$ cat config.mk
export PLATFORM = ihp-sg13g2
export DESIGN_NAME = intr_ctrl
export DESIGN_NICKNAME = d
export VERILOG_FILES = /design/src/rtl/intr_ctrl.sv
export SDC_FILE = /design/constraint.sdc
export NUM_CORES = 1
export LEC_CHECK = 0
export BUFFER_PORTS_ARGS = -buffer_cell sg13g2_buf_2
export CAP_MARGIN = 15
export CELL_PAD_IN_SITES_DETAIL_PLACEMENT = 1
export CELL_PAD_IN_SITES_GLOBAL_PLACEMENT = 2
export CORE_ASPECT_RATIO = 0.7
export CORE_MARGIN = 25
export CORE_UTILIZATION = 35
export DETAILED_ROUTE_END_ITERATION = 10
export GPL_ROUTABILITY_DRIVEN = 0
export PLACE_DENSITY = 0.91
export SLEW_MARGIN = 10
export SYNTH_ARGS = -nofsm -noshare
export SYNTH_HDL_FRONTEND = slang
export SYNTH_SLANG_ARGS = --single-unit
$ cat constraint.sdc
create_clock -name clk -period 2.11 [get_ports clk]
set_clock_uncertainty 0.05 [all_clocks]
set_input_delay 0.211 -clock clk [delete_from_list [all_inputs] [get_ports clk]]
set_output_delay 0.211 -clock clk [all_outputs]
set_load 0.02 [all_outputs]
$ cat src/rtl/intr_ctrl.sv
// -----------------------------------------------------------------------------
// intr_ctrl
//   Single-level interrupt controller that sits beside a small CPU core.
//   Peripheral requests are latched into pending bits. At an instruction
//   boundary, with the global enable set, the lowest-index pending request is
//   taken: the return PC is saved, the enable is cleared, and a one-cycle
//   redirect pulse is raised. iret re-enables interrupts and ends the handler.
//
// Ports
//   clk          sole clock, rising edge
//   reset        asynchronous, active-low reset
//   irq_src      peripheral requests, sampled every cycle
//   w_en/w_idx/w_data   register write strobe, index and data (w_intr)
//   r_idx/r_data        register read index and combinational data (r_intr)
//   instr_done   instruction-boundary pulse; next_pc is valid with it
//   next_pc      PC the CPU would execute next
//   iret         return-from-interrupt strobe
//   intr_take    one-cycle registered redirect pulse
//   intr_target  redirect address (intr_vec)
//   intr_en      global interrupt enable (idx1)
//   intr_epc     saved return PC (idx3)
//
// Register map
//   idx0 status : cause at [NUM_SRC+2:NUM_SRC] (bits 6:4 for 4 sources),
//                 pending at [NUM_SRC-1:0]; writes are W1C on pending
//   idx1 intr_en (bit 0)
//   idx2 intr_vec
//   idx3 intr_epc
//   others read 0, writes ignored
//
// State table
//   IDLE       | running normal code, may take an interrupt at instr_done
//   TAKE       | redirect cycle, intr_take is high
//   IN_HANDLER | executing the handler, waits for iret
// -----------------------------------------------------------------------------
module intr_ctrl #(
  parameter int XLEN    = 32,
  parameter int NUM_SRC = 4
) (
  input  logic               clk,
  input  logic               reset,
  input  logic [NUM_SRC-1:0] irq_src,
  input  logic               w_en,
  input  logic [3:0]         w_idx,
  input  logic [XLEN-1:0]    w_data,
  input  logic [3:0]         r_idx,
  output logic [XLEN-1:0]    r_data,
  input  logic               instr_done,
  input  logic [XLEN-1:0]    next_pc,
  input  logic               iret,
  output logic               intr_take,
  output logic [XLEN-1:0]    intr_target,
  output logic               intr_en,
  output logic [XLEN-1:0]    intr_epc
);

  typedef enum logic [1:0] {
    IDLE       = 2'd0,
    TAKE       = 2'd1,
    IN_HANDLER = 2'd2
  } state_t;

  state_t             state, state_nxt;
  logic [NUM_SRC-1:0] pending, pending_nxt;
  logic [2:0]         cause, cause_nxt;
  logic               en_nxt;
  logic [XLEN-1:0]    intr_vec, vec_nxt;
  logic [XLEN-1:0]    epc_nxt;
  logic               take_nxt;

  logic               take_go;
  logic [2:0]         low_idx;
  logic [NUM_SRC-1:0] low_mask;
  logic [NUM_SRC-1:0] w1c_mask;

  // Lowest-index pending request; scanning downward lets index 0 win.
  always_comb begin
    low_idx  = 3'd0;
    low_mask = '0;
    for (int i = NUM_SRC - 1; i >= 0; i--) begin
      if (pending[i]) begin
        low_idx     = 3'(i);
        low_mask    = '0;
        low_mask[i] = 1'b1;
      end
    end
  end

  assign take_go  = (state == IDLE) && instr_done && intr_en && (|pending);
  assign w1c_mask = (w_en && (w_idx == 4'd0)) ? w_data[NUM_SRC-1:0] : '0;

  always_comb begin
    state_nxt   = state;
    en_nxt      = intr_en;
    vec_nxt     = intr_vec;
    epc_nxt     = intr_epc;
    cause_nxt   = cause;
    take_nxt    = 1'b0;
    // New requests are OR-ed in last so a coincident clear loses.
    pending_nxt = (pending & ~w1c_mask & ~(take_go ? low_mask : '0)) | irq_src;

    if (w_en && (w_idx == 4'd1)) en_nxt  = w_data[0];
    if (w_en && (w_idx == 4'd2)) vec_nxt = w_data;
    if (w_en && (w_idx == 4'd3)) epc_nxt = w_data;

    // iret re-enables from any state; it only changes state from IN_HANDLER.
    if (iret) en_nxt = 1'b1;

    case (state)
      IDLE: begin
        if (take_go) begin
          state_nxt = TAKE;
          en_nxt    = 1'b0;
          epc_nxt   = next_pc;
          cause_nxt = low_idx;
          take_nxt  = 1'b1;
        end
      end
      TAKE:       state_nxt = IN_HANDLER;
      IN_HANDLER: if (iret) state_nxt = IDLE;
      default:    state_nxt = IDLE;
    endcase
  end

  always_ff @(posedge clk or negedge reset) begin
    if (!reset) begin
      state     <= IDLE;
      pending   <= '0;
      cause     <= 3'd0;
      intr_en   <= 1'b0;
      intr_vec  <= '0;
      intr_epc  <= '0;
      intr_take <= 1'b0;
    end else begin
      state     <= state_nxt;
      pending   <= pending_nxt;
      cause     <= cause_nxt;
      intr_en   <= en_nxt;
      intr_vec  <= vec_nxt;
      intr_epc  <= epc_nxt;
      intr_take <= take_nxt;
    end
  end

  assign intr_target = intr_vec;

  // Reads always show the registered value, never same-cycle write data.
  always_comb begin
    r_data = '0;
    case (r_idx)
      4'd0: begin
        r_data[NUM_SRC-1:0]         = pending;
        r_data[NUM_SRC+2:NUM_SRC]   = cause;
      end
      4'd1:    r_data[0] = intr_en;
      4'd2:    r_data    = intr_vec;
      4'd3:    r_data    = intr_epc;
      default: r_data    = '0;
    endcase
  end

endmodule

==> results.json, run 1 <==
{
  "violations": "fanout limit",
  "min_path_cells": 2,
  "grt_overflow_total": 0,
  "synthMuxAreaShare": 0.273,
  "synth.distinct_cells": 28,
  "critical_path_class": "input port to primary output",
  "drc": 0,
  "path_cells": "buf_2 -> buf_1 -> nand3b_1 -> buf_1 -> o21ai_1 -> buf_2",
  "drt-initial-drc-count": 221,
  "root_buffer": "buf_8",
  "vias_per_cell": 5.85,
  "utilization": 0.491,
  "instances_no_fill": 551,
  "first_global_vias": 3564,
  "ys_warn_count": 1,
  "required_ps": 1850,
  "syn-instance-count": 331,
  "r2r_cells": 4,
  "status": "finished, violations left",
  "dr_wl_metal3_mm": 9.25,
  "clkSlewWorstSetupHoldPaths_ps": 30,
  "vdd_drop_max_mv": 6.93,
  "clk_path_buf_depth": 2,
  "finalCriticalPeriod_ps": 1640,
  "synth_fp_nets": 412,
  "gr-usage-all-layers": 0.0748,
  "vias": 3224,
  "cts_resized": 0,
  "hold_viol": 0,
  "slew_viol_final": 0,
  "routed_wl_mm": 20.8,
  "hpwl_mm": 17.3,
  "synth_comb_area_leader": "multiplexers",
  "synth_area_per_cell_um2": 20.9,
  "regToRegStartpoint": "intr_en",
  "grt_pass1_wl_mm": 29.6,
  "critPathBufInv": 4,
  "fp.dieArea_um2": 36600,
  "synth-compound-area-share": 0.0584,
  "place_area_um2": 8540,
  "path_depth": 6,
  "insertion_delay_ps": 290,
  "drv_fanout": 1,
  "pwr_density_cell_nw_per_um2": 648,
  "post-route-period-util": 0.777,
  "fillCellCount": 1281,
  "io_pins": 179,
  "end_kind": "primary output",
  "dpl.cell_count": 528,
  "final_common_cell": "buf_2",
  "drive_above_1_share": 0.368,
  "min_from": "irq_src[2]",
  "numClockSinks": 74,
  "wl_metal2_mm": 11.3,
  "cts_tree": "built",
  "tap_cells": 0,
  "cts_hold_buf": 0,
  "p_leak_nw": 624,
  "syn_to_final_growth_pct": 34.7,
  "seq_area_um2": 3630,
  "slowest_delay_ps": 400,
  "rsz0062_at_grt": "false",
  "final_area_um2": 9320,
  "die_h_um": 168,
  "start_util": 0.364,
  "portBuffers": 178,
  "final_cell_mix": "buf_2 (179), mux2_1 (100), dfrbpq_1 (74)",
  "syn_area_um2": 6920,
  "n_antenna_cell": 0,
  "cp_top_family": "buffers and inverters",
  "cap_violations": 0,
  "fmaxAchievable_mhz": 610,
  "critPathArrivalTime_ps": 1380,
  "cp_max_fo": 8,
  "max_slew_margin": 0.809,
  "synth_seq_cells": 74,
  "min_path_type": "input port to register",
  "top_layer_used": "Metal4",
  "worstSetupStartpoint": "r_idx[1]",
  "wl_per_cell_um": 37.7,
  "postCtsSetupBuffers": 0,
  "yosysSeqAreaShare": 0.524,
  "antenna_found_initial": 0,
  "die_x_um": 218,
  "wl_metal4_um": 196,
  "htreeDepth": 4,
  "slowest_stage": "nand3b_1",
  "core_area_um2": 19000,
  "start_kind": "input port",
  "tns_ps": 0,
  "antenna_left": 0,
  "cts-buffers-inserted": 17,
  "grt_max_degree": 17,
  "tightestPinTransition_ps": 479,
  "multi_input_comb_area_um2": 2830,
  "nets": 628,
  "yosys.area_share.simple": 0.0776,
  "setup_viol_count_final": 0,
  "synthXorXnorAreaFrac": 0,
  "firstDrtPassIters": 6,
  "row_count": 30
}
synth_stat cells (all sizes together):
| cell type | n | area share |
|---|---|---|
| o21ai | 28 | 0.037 |
| a22oi | 6 | 0.0094 |
| or2 | 4 | 0.0052 |
| nand4 | 2 | 0.0031 |
| a21oi | 2 | 0.0026 |
| inv | 30 | 0.024 |
| dfrbpq | 74 | 0.52 |
| nor3 | 3 | 0.0050 |
| mux2 | 102 | 0.27 |
| nand2b | 3 | 0.0039 |
| nor2 | 13 | 0.014 |
| a221oi | 2 | 0.0042 |
| and2 | 2 | 0.0026 |
| nand3b | 1 | 0.0018 |
| nor4 | 3 | 0.0063 |
| buf | 20 | 0.043 |
| or4 | 1 | 0.0021 |
| mux4 | 1 | 0.0055 |
| and3 | 1 | 0.0018 |
| a21o | 3 | 0.0055 |
| nand2 | 30 | 0.031 |
area by class of cell:
cell class | count | share of cell area
Sequential cell | 74 | 0.389
Multi-Input combinational cell | 207 | 0.304
Timing Repair Buffer | 217 | 0.205
Clock buffer | 17 | 0.0804
Inverter | 30 | 0.0175
Clock inverter | 6 | 0.00350
flip-flops by register name (all words and copies together), names as in the netlist:
name         cells
state            2
intr_epc        32
intr_en          1
intr_target     32
intr_take        1
cause            2
pending          4
through the flow:
step                      hold WS (ps)  worst slack (ps)  power [W]
after floorplan                    218               996    0.00378
after global routing              10.9               385    0.00630
after CTS                         18.3               471    0.00610
final                             36.7               471    0.00604
after detailed placement           254               496    0.00446
after global placement             259               576    0.00440
kinds of logic (layout without fill, tap and decap cells):
group / count (synthesis) / count (layout)
muxes: 103 / 103
DFF: 74 / 74
and+or+nand+nor: 63 / 63
buffers and inverters: 50 / 270
AOI/OAI and AO/OA: 41 / 41
path summary, 6_finish.rpt:
kind | end | slack [ps]
worst min register to register | cause[1] | 260
max in group asynchronous | intr_epc[23] | 1280
worst max-delay path | r_data[22] | 470
worst min-delay path | pending[2] | 40
worst max register to register | intr_epc[2] | 680
min in group asynchronous | intr_target[1] | 110
layer usage:
metal	global-route usage	vias up
Metal4	0.00156	0
Metal2	0.184	1562
Metal3	0.120	26
Metal1	-	1636
Metal5	0	-
power breakdown:
part	switching (W)	internal, W
registers	0.000279	0.00256
clock network	0.000472	0.00114
logic	0.000775	0.000811
Power figures use the tool's default switching activity.
==> inputs of run 2 (changes only) <==
- CORE_UTILIZATION: 35 -> 29
- PLACE_DENSITY: 0.91 -> 0.81
- clock period: 2.11 -> 1.4 ns (I/O delays scaled with it)
==> run 2 against run 1 <==
Against the previous run:
- the run still ends with fanout limit unresolved
- count of clock-buffer cells in the layout is the same
- register-to-register slack lost 480 ps
- critical path depth grew 2
- non-clock buffer count grew 70
- global-route usage shrank 0.38 points
- die area grew 15%
- utilization shrank 3.3 points
- largest cell class unchanged
- highest routed layer unchanged
==> results.json, run 2 (synthesis results as in run 1) <==
{
  "worstSetupStartpoint": "r_idx[2]",
  "drive_above_1_share": 0.351,
  "p_leak_nw": 819,
  "portBuffers": 178,
  "insertion_delay_ps": 290,
  "nets": 698,
  "vdd_drop_max_mv": 26.3,
  "row_count": 33,
  "grt_overflow_total": 0,
  "min_path_type": "input port to register",
  "io_pins": 179,
  "tightestPinTransition_ps": 270,
  "violations": "fanout limit",
  "hpwl_mm": 17.5,
  "drt-initial-drc-count": 156,
  "vias": 3429,
  "final_cell_mix": "buf_2 (189), mux2_1 (100), dfrbpq_1 (74)",
  "utilization": 0.458,
  "start_util": 0.302,
  "antenna_left": 0,
  "antenna_found_initial": 0,
  "internal_power_w": 0.00694,
  "rsz0062_at_grt": "false",
  "grt_max_degree": 17,
  "pwr_density_cell_nw_per_um2": 884,
  "gr-usage-all-layers": 0.0710,
  "fmaxAchievable_mhz": 817,
  "drv_fanout": 1,
  "regToRegStartpoint": "intr_en",
  "clkSlewWorstSetupHoldPaths_ps": 30,
  "n_antenna_cell": 0,
  "final_common_cell": "buf_2",
  "seqPwrFrac": 0.459,
  "rr_endpoint": "intr_epc[23]",
  "cp_max_fo": 7,
  "cts_resized": 0,
  "slew_viol_final": 0,
  "vias_per_cell": 5.52,
  "clock_power_share": 0.265,
  "wl_per_cell_um": 36.2,
  "combPwrFrac": 0.276,
  "cts-buffers-inserted": 17,
  "r2r_cells": 5,
  "hold_viol": 0,
  "setup_viol_count_final": 0,
  "max_slew_margin": 0.893,
  "finalCriticalPeriod_ps": 1220,
  "numClockSinks": 74,
  "end_kind": "primary output",
  "required_ps": 1210,
  "critical_path_class": "input port to primary output",
  "die_x_um": 235,
  "first_global_vias": 3907,
  "switching_share": 0.252,
  "cap_violations": 0,
  "routed_wl_mm": 22.5,
  "clk_path_buf_depth": 2,
  "ff2ff_setup_slack_ps": 200,
  "htreeDepth": 4,
  "tap_cells": 0,
  "drc": 0,
  "core_area_um2": 22900,
  "die_h_um": 179,
  "firstDrtPassIters": 4,
  "start_kind": "input port",
  "grt_pass1_wl_mm": 32.3,
  "root_buffer": "buf_8",
  "tns_ps": 0,
  "endpoint": "r_data[31]",
  "syn_to_final_growth_pct": 51.7,
  "post-route-period-util": 0.875,
  "critPathArrivalTime_ps": 1030,
  "fp.dieArea_um2": 42100,
  "cts_tree": "built",
  "p_sw_w": 0.00234,
  "status": "finished, violations left"
}
run 2: per-layer routing:
metal   GRT usage  vias to the layer above  wire length [um]
Metal4    0.00149                        0               219
Metal1          -                     1781                 -
Metal5          0                        -                 0
Metal3      0.111                       25              9600
Metal2      0.180                     1623             12700
run 2: stage by stage:
stage	setup WS (ps)	std cells	cell area (um2)	power, W	hold WS [ps]
floorplan	356	331	6920	0.00569	187
global placement	176	533	8650	0.00668	247
detailed placement	152	533	8650	0.00674	244
CTS	151	618	10400	0.00935	0.885
global route	61.6	621	10500	0.00969	8.24
finish	176	621	10500	0.00928	27.6
run 2: worst min path at each step:
stage / from / slack (ps) / cells past startpoint / end
6_report: w_data[3] / 30 / 2 / intr_target[3]
5_1_grt: w_data[1] / 8 / 2 / intr_target[1]
4_1_cts: w_data[21] / 0.9 / 2 / intr_target[21]
3_5_place_dp: cause[1] / 240 / 2 / cause[1]
3_3_place_gp: cause[1] / 250 / 2 / cause[1]
2_1_floorplan: reset / 190 / 0 / cause[0]
run 2: what timing repair did:
action                                  4_1_cts  5_1_grt
setup buffers                                 0        0
hold endpoints to repair                     62        3
hold buffers                                 62        3
endpoints found under the setup margin        0        0
run 2: layout make-up:
class	instances	area (um2)
Inverter	30	163
Clock inverter	6	32.7
Timing Repair Buffer	287	3090
Multi-Input combinational cell	207	2830
Clock buffer	17	749
Sequential cell	74	3630
Fill cell	1503	12400
run 2: critical path: stages:
cell	delay, ps
buf_2	60
nor2_1	130
and3_1	190
buf_8	100
buf_1	140
nand2_1	80
o21ai_1	60
buf_2	130
run 2: power groups by stage:
stage / combinational, W / sequential (W) / clock [W]
2_1_floorplan: 0.00114 / 0.00455 / 0
3_3_place_gp: 0.00243 / 0.00425 / 0
3_5_place_dp: 0.00247 / 0.00427 / 0
4_1_cts: 0.00259 / 0.00426 / 0.00250
5_1_grt: 0.00276 / 0.00435 / 0.00259
6_report: 0.00256 / 0.00426 / 0.00246
==> inputs of run 3 (changes only) <==
- CORE_UTILIZATION: 29 -> 32
- PLACE_DENSITY: 0.81 -> 0.84
- clock period: 1.4 -> 1.2 ns (I/O delays scaled with it)
==> run 3 against run 2 <==
Against the previous run:
- first-iteration DRC count shrank 1.3%
- combinational power grew 21%
- total power grew 17%
- critical path depth shrank 3
- the flow still finishes with violations (fanout limit)
- count of clock-buffer cells in the layout is the same
- largest power group unchanged
- die area shrank 7.1%
==> results.json, run 3 (synthesis results as in run 1) <==
{
  "finalCriticalPeriod_ps": 1130,
  "row_count": 32,
  "insertion_delay_ps": 290,
  "die_x_um": 226,
  "gr-usage-all-layers": 0.0758,
  "root_buffer": "buf_8",
  "cp_max_fo": 8,
  "syn_to_final_growth_pct": 55.2,
  "seqPwrFrac": 0.455,
  "vias_per_cell": 5.46,
  "setup_viol_count_final": 0,
  "required_ps": 1320,
  "core_area_um2": 21200,
  "tns_ps": 0,
  "die_h_um": 173,
  "tightestPinTransition_ps": 221,
  "grt_pass1_wl_mm": 32.7,
  "switching_share": 0.251,
  "combPwrFrac": 0.284,
  "internal_power_w": 0.00816,
  "min_path_type": "input port to register",
  "rsz0062_at_grt": "true",
  "p_leak_nw": 700,
  "drive_above_1_share": 0.360,
  "pwr_density_cell_nw_per_um2": 1010,
  "cts-buffers-inserted": 17,
  "drv_fanout": 1,
  "cap_violations": 0,
  "portBuffers": 178,
  "firstDrtPassIters": 4,
  "tap_cells": 0,
  "routed_wl_mm": 22.3,
  "wl_per_cell_um": 35.1,
  "fmaxAchievable_mhz": 883,
  "hpwl_mm": 17.0,
  "final_common_cell": "buf_2",
  "dpl.cell_count": 538,
  "grt_max_degree": 17,
  "vias": 3473,
  "final_cell_mix": "buf_2 (190), mux2_1 (100), dfrbpq_1 (74)",
  "max_slew_margin": 0.912,
  "numClockSinks": 74,
  "io_pins": 179,
  "drc": 0,
  "slew_viol_final": 0,
  "clock_power_share": 0.261,
  "vdd_drop_max_mv": 38.4,
  "clk_path_buf_depth": 2,
  "hold_viol": 0,
  "critPathArrivalTime_ps": 1250,
  "start_util": 0.327,
  "cts_tree": "built",
  "status": "finished, violations left",
  "n_antenna_cell": 0,
  "end_kind": "register",
  "post-route-period-util": 0.943,
  "start_kind": "register",
  "drt-initial-drc-count": 154,
  "clkSlewWorstSetupHoldPaths_ps": 30,
  "nets": 713,
  "antenna_left": 0,
  "instances_no_fill": 636,
  "first_global_vias": 3970,
  "antenna_found_initial": 0,
  "worst_hold_slack_ps": 93.3,
  "htreeDepth": 4,
  "fillCellCount": 1362,
  "fp.dieArea_um2": 39100,
  "grt_overflow_total": 0,
  "p_sw_w": 0.00273,
  "violations": "fanout limit",
  "critical_path_class": "register to register"
}
## run 3: cell types whose count changed in the layout (fill, tap and decap cells not counted), sizes merged
cell         previous run  this run
dlygate4sd3            65        70
buf                   239       249
## run 3: path summary, 6_finish.rpt
path / start / endpoint / slack [ps] / cells past startpoint
hold / removal: w_idx[3] / intr_en / 90 / 4
setup / recovery: state[0] / intr_epc[21] / 70 / 5
setup reg to reg: state[0] / intr_epc[21] / 70 / 5
min in group asynchronous: reset / intr_target[28] / 370 / 2
max in group asynchronous: reset / intr_target[10] / 320 / 4
hold reg to reg: cause[1] / cause[1] / 260 / 2
## run 3: through the flow
step,util,setup WS [ps],power (W),cell area [um2]
floorplan,-,156,0.00664,6920
global placement,0.414,79.4,0.00781,8760
detailed placement,0.414,33.4,0.00789,8760
CTS,0.504,30.0,0.0109,10700
global route,0.507,-3.34,0.0114,10700
finish,0.507,68.1,0.0109,10700
## run 3: routing by layer
metal / vias up / GRT usage / routed length (um)
Metal1: 1809 / - / -
Metal4: 0 / 0.000995 / 208
Metal5: - / 0 / 0
Metal2: 1641 / 0.186 / 12200
Metal3: 23 / 0.122 / 9880
## run 3: cell type report
class                      count  area [um2]  area share
clock buffer                  17         749      0.0698
clock inverter                 6        32.7     0.00304
inverter                      30         163      0.0152
multi-input combinational    207        2840       0.264
sequential                    74        3630       0.338
timing repair buffer         302        3330       0.310
## run 3: critical path, cell delays in order (launching register included)
cell      delay, ps
dfrbpq_1        180
or2_1           170
nor3_2          180
buf_8           130
buf_4           130
mux2_1          170
## run 3: power groups by stage
stage	registers, W	logic [W]	clock network, W
after detailed placement	0.00498	0.00291	0
after global placement	0.00496	0.00286	0
after global routing	0.00507	0.00331	0.00301
after CTS	0.00497	0.00306	0.00289
after floorplan	0.00531	0.00133	0
final	0.00496	0.00309	0.00285
## run 3: timing repair
action / 4_1_cts / 5_1_grt
setup endpoints to repair: 0 / 36
hold buffers: 69 / 1
hold endpoints to repair: 70 / 1
setup buffers: 0 / 5
resized for setup: 0 / 4
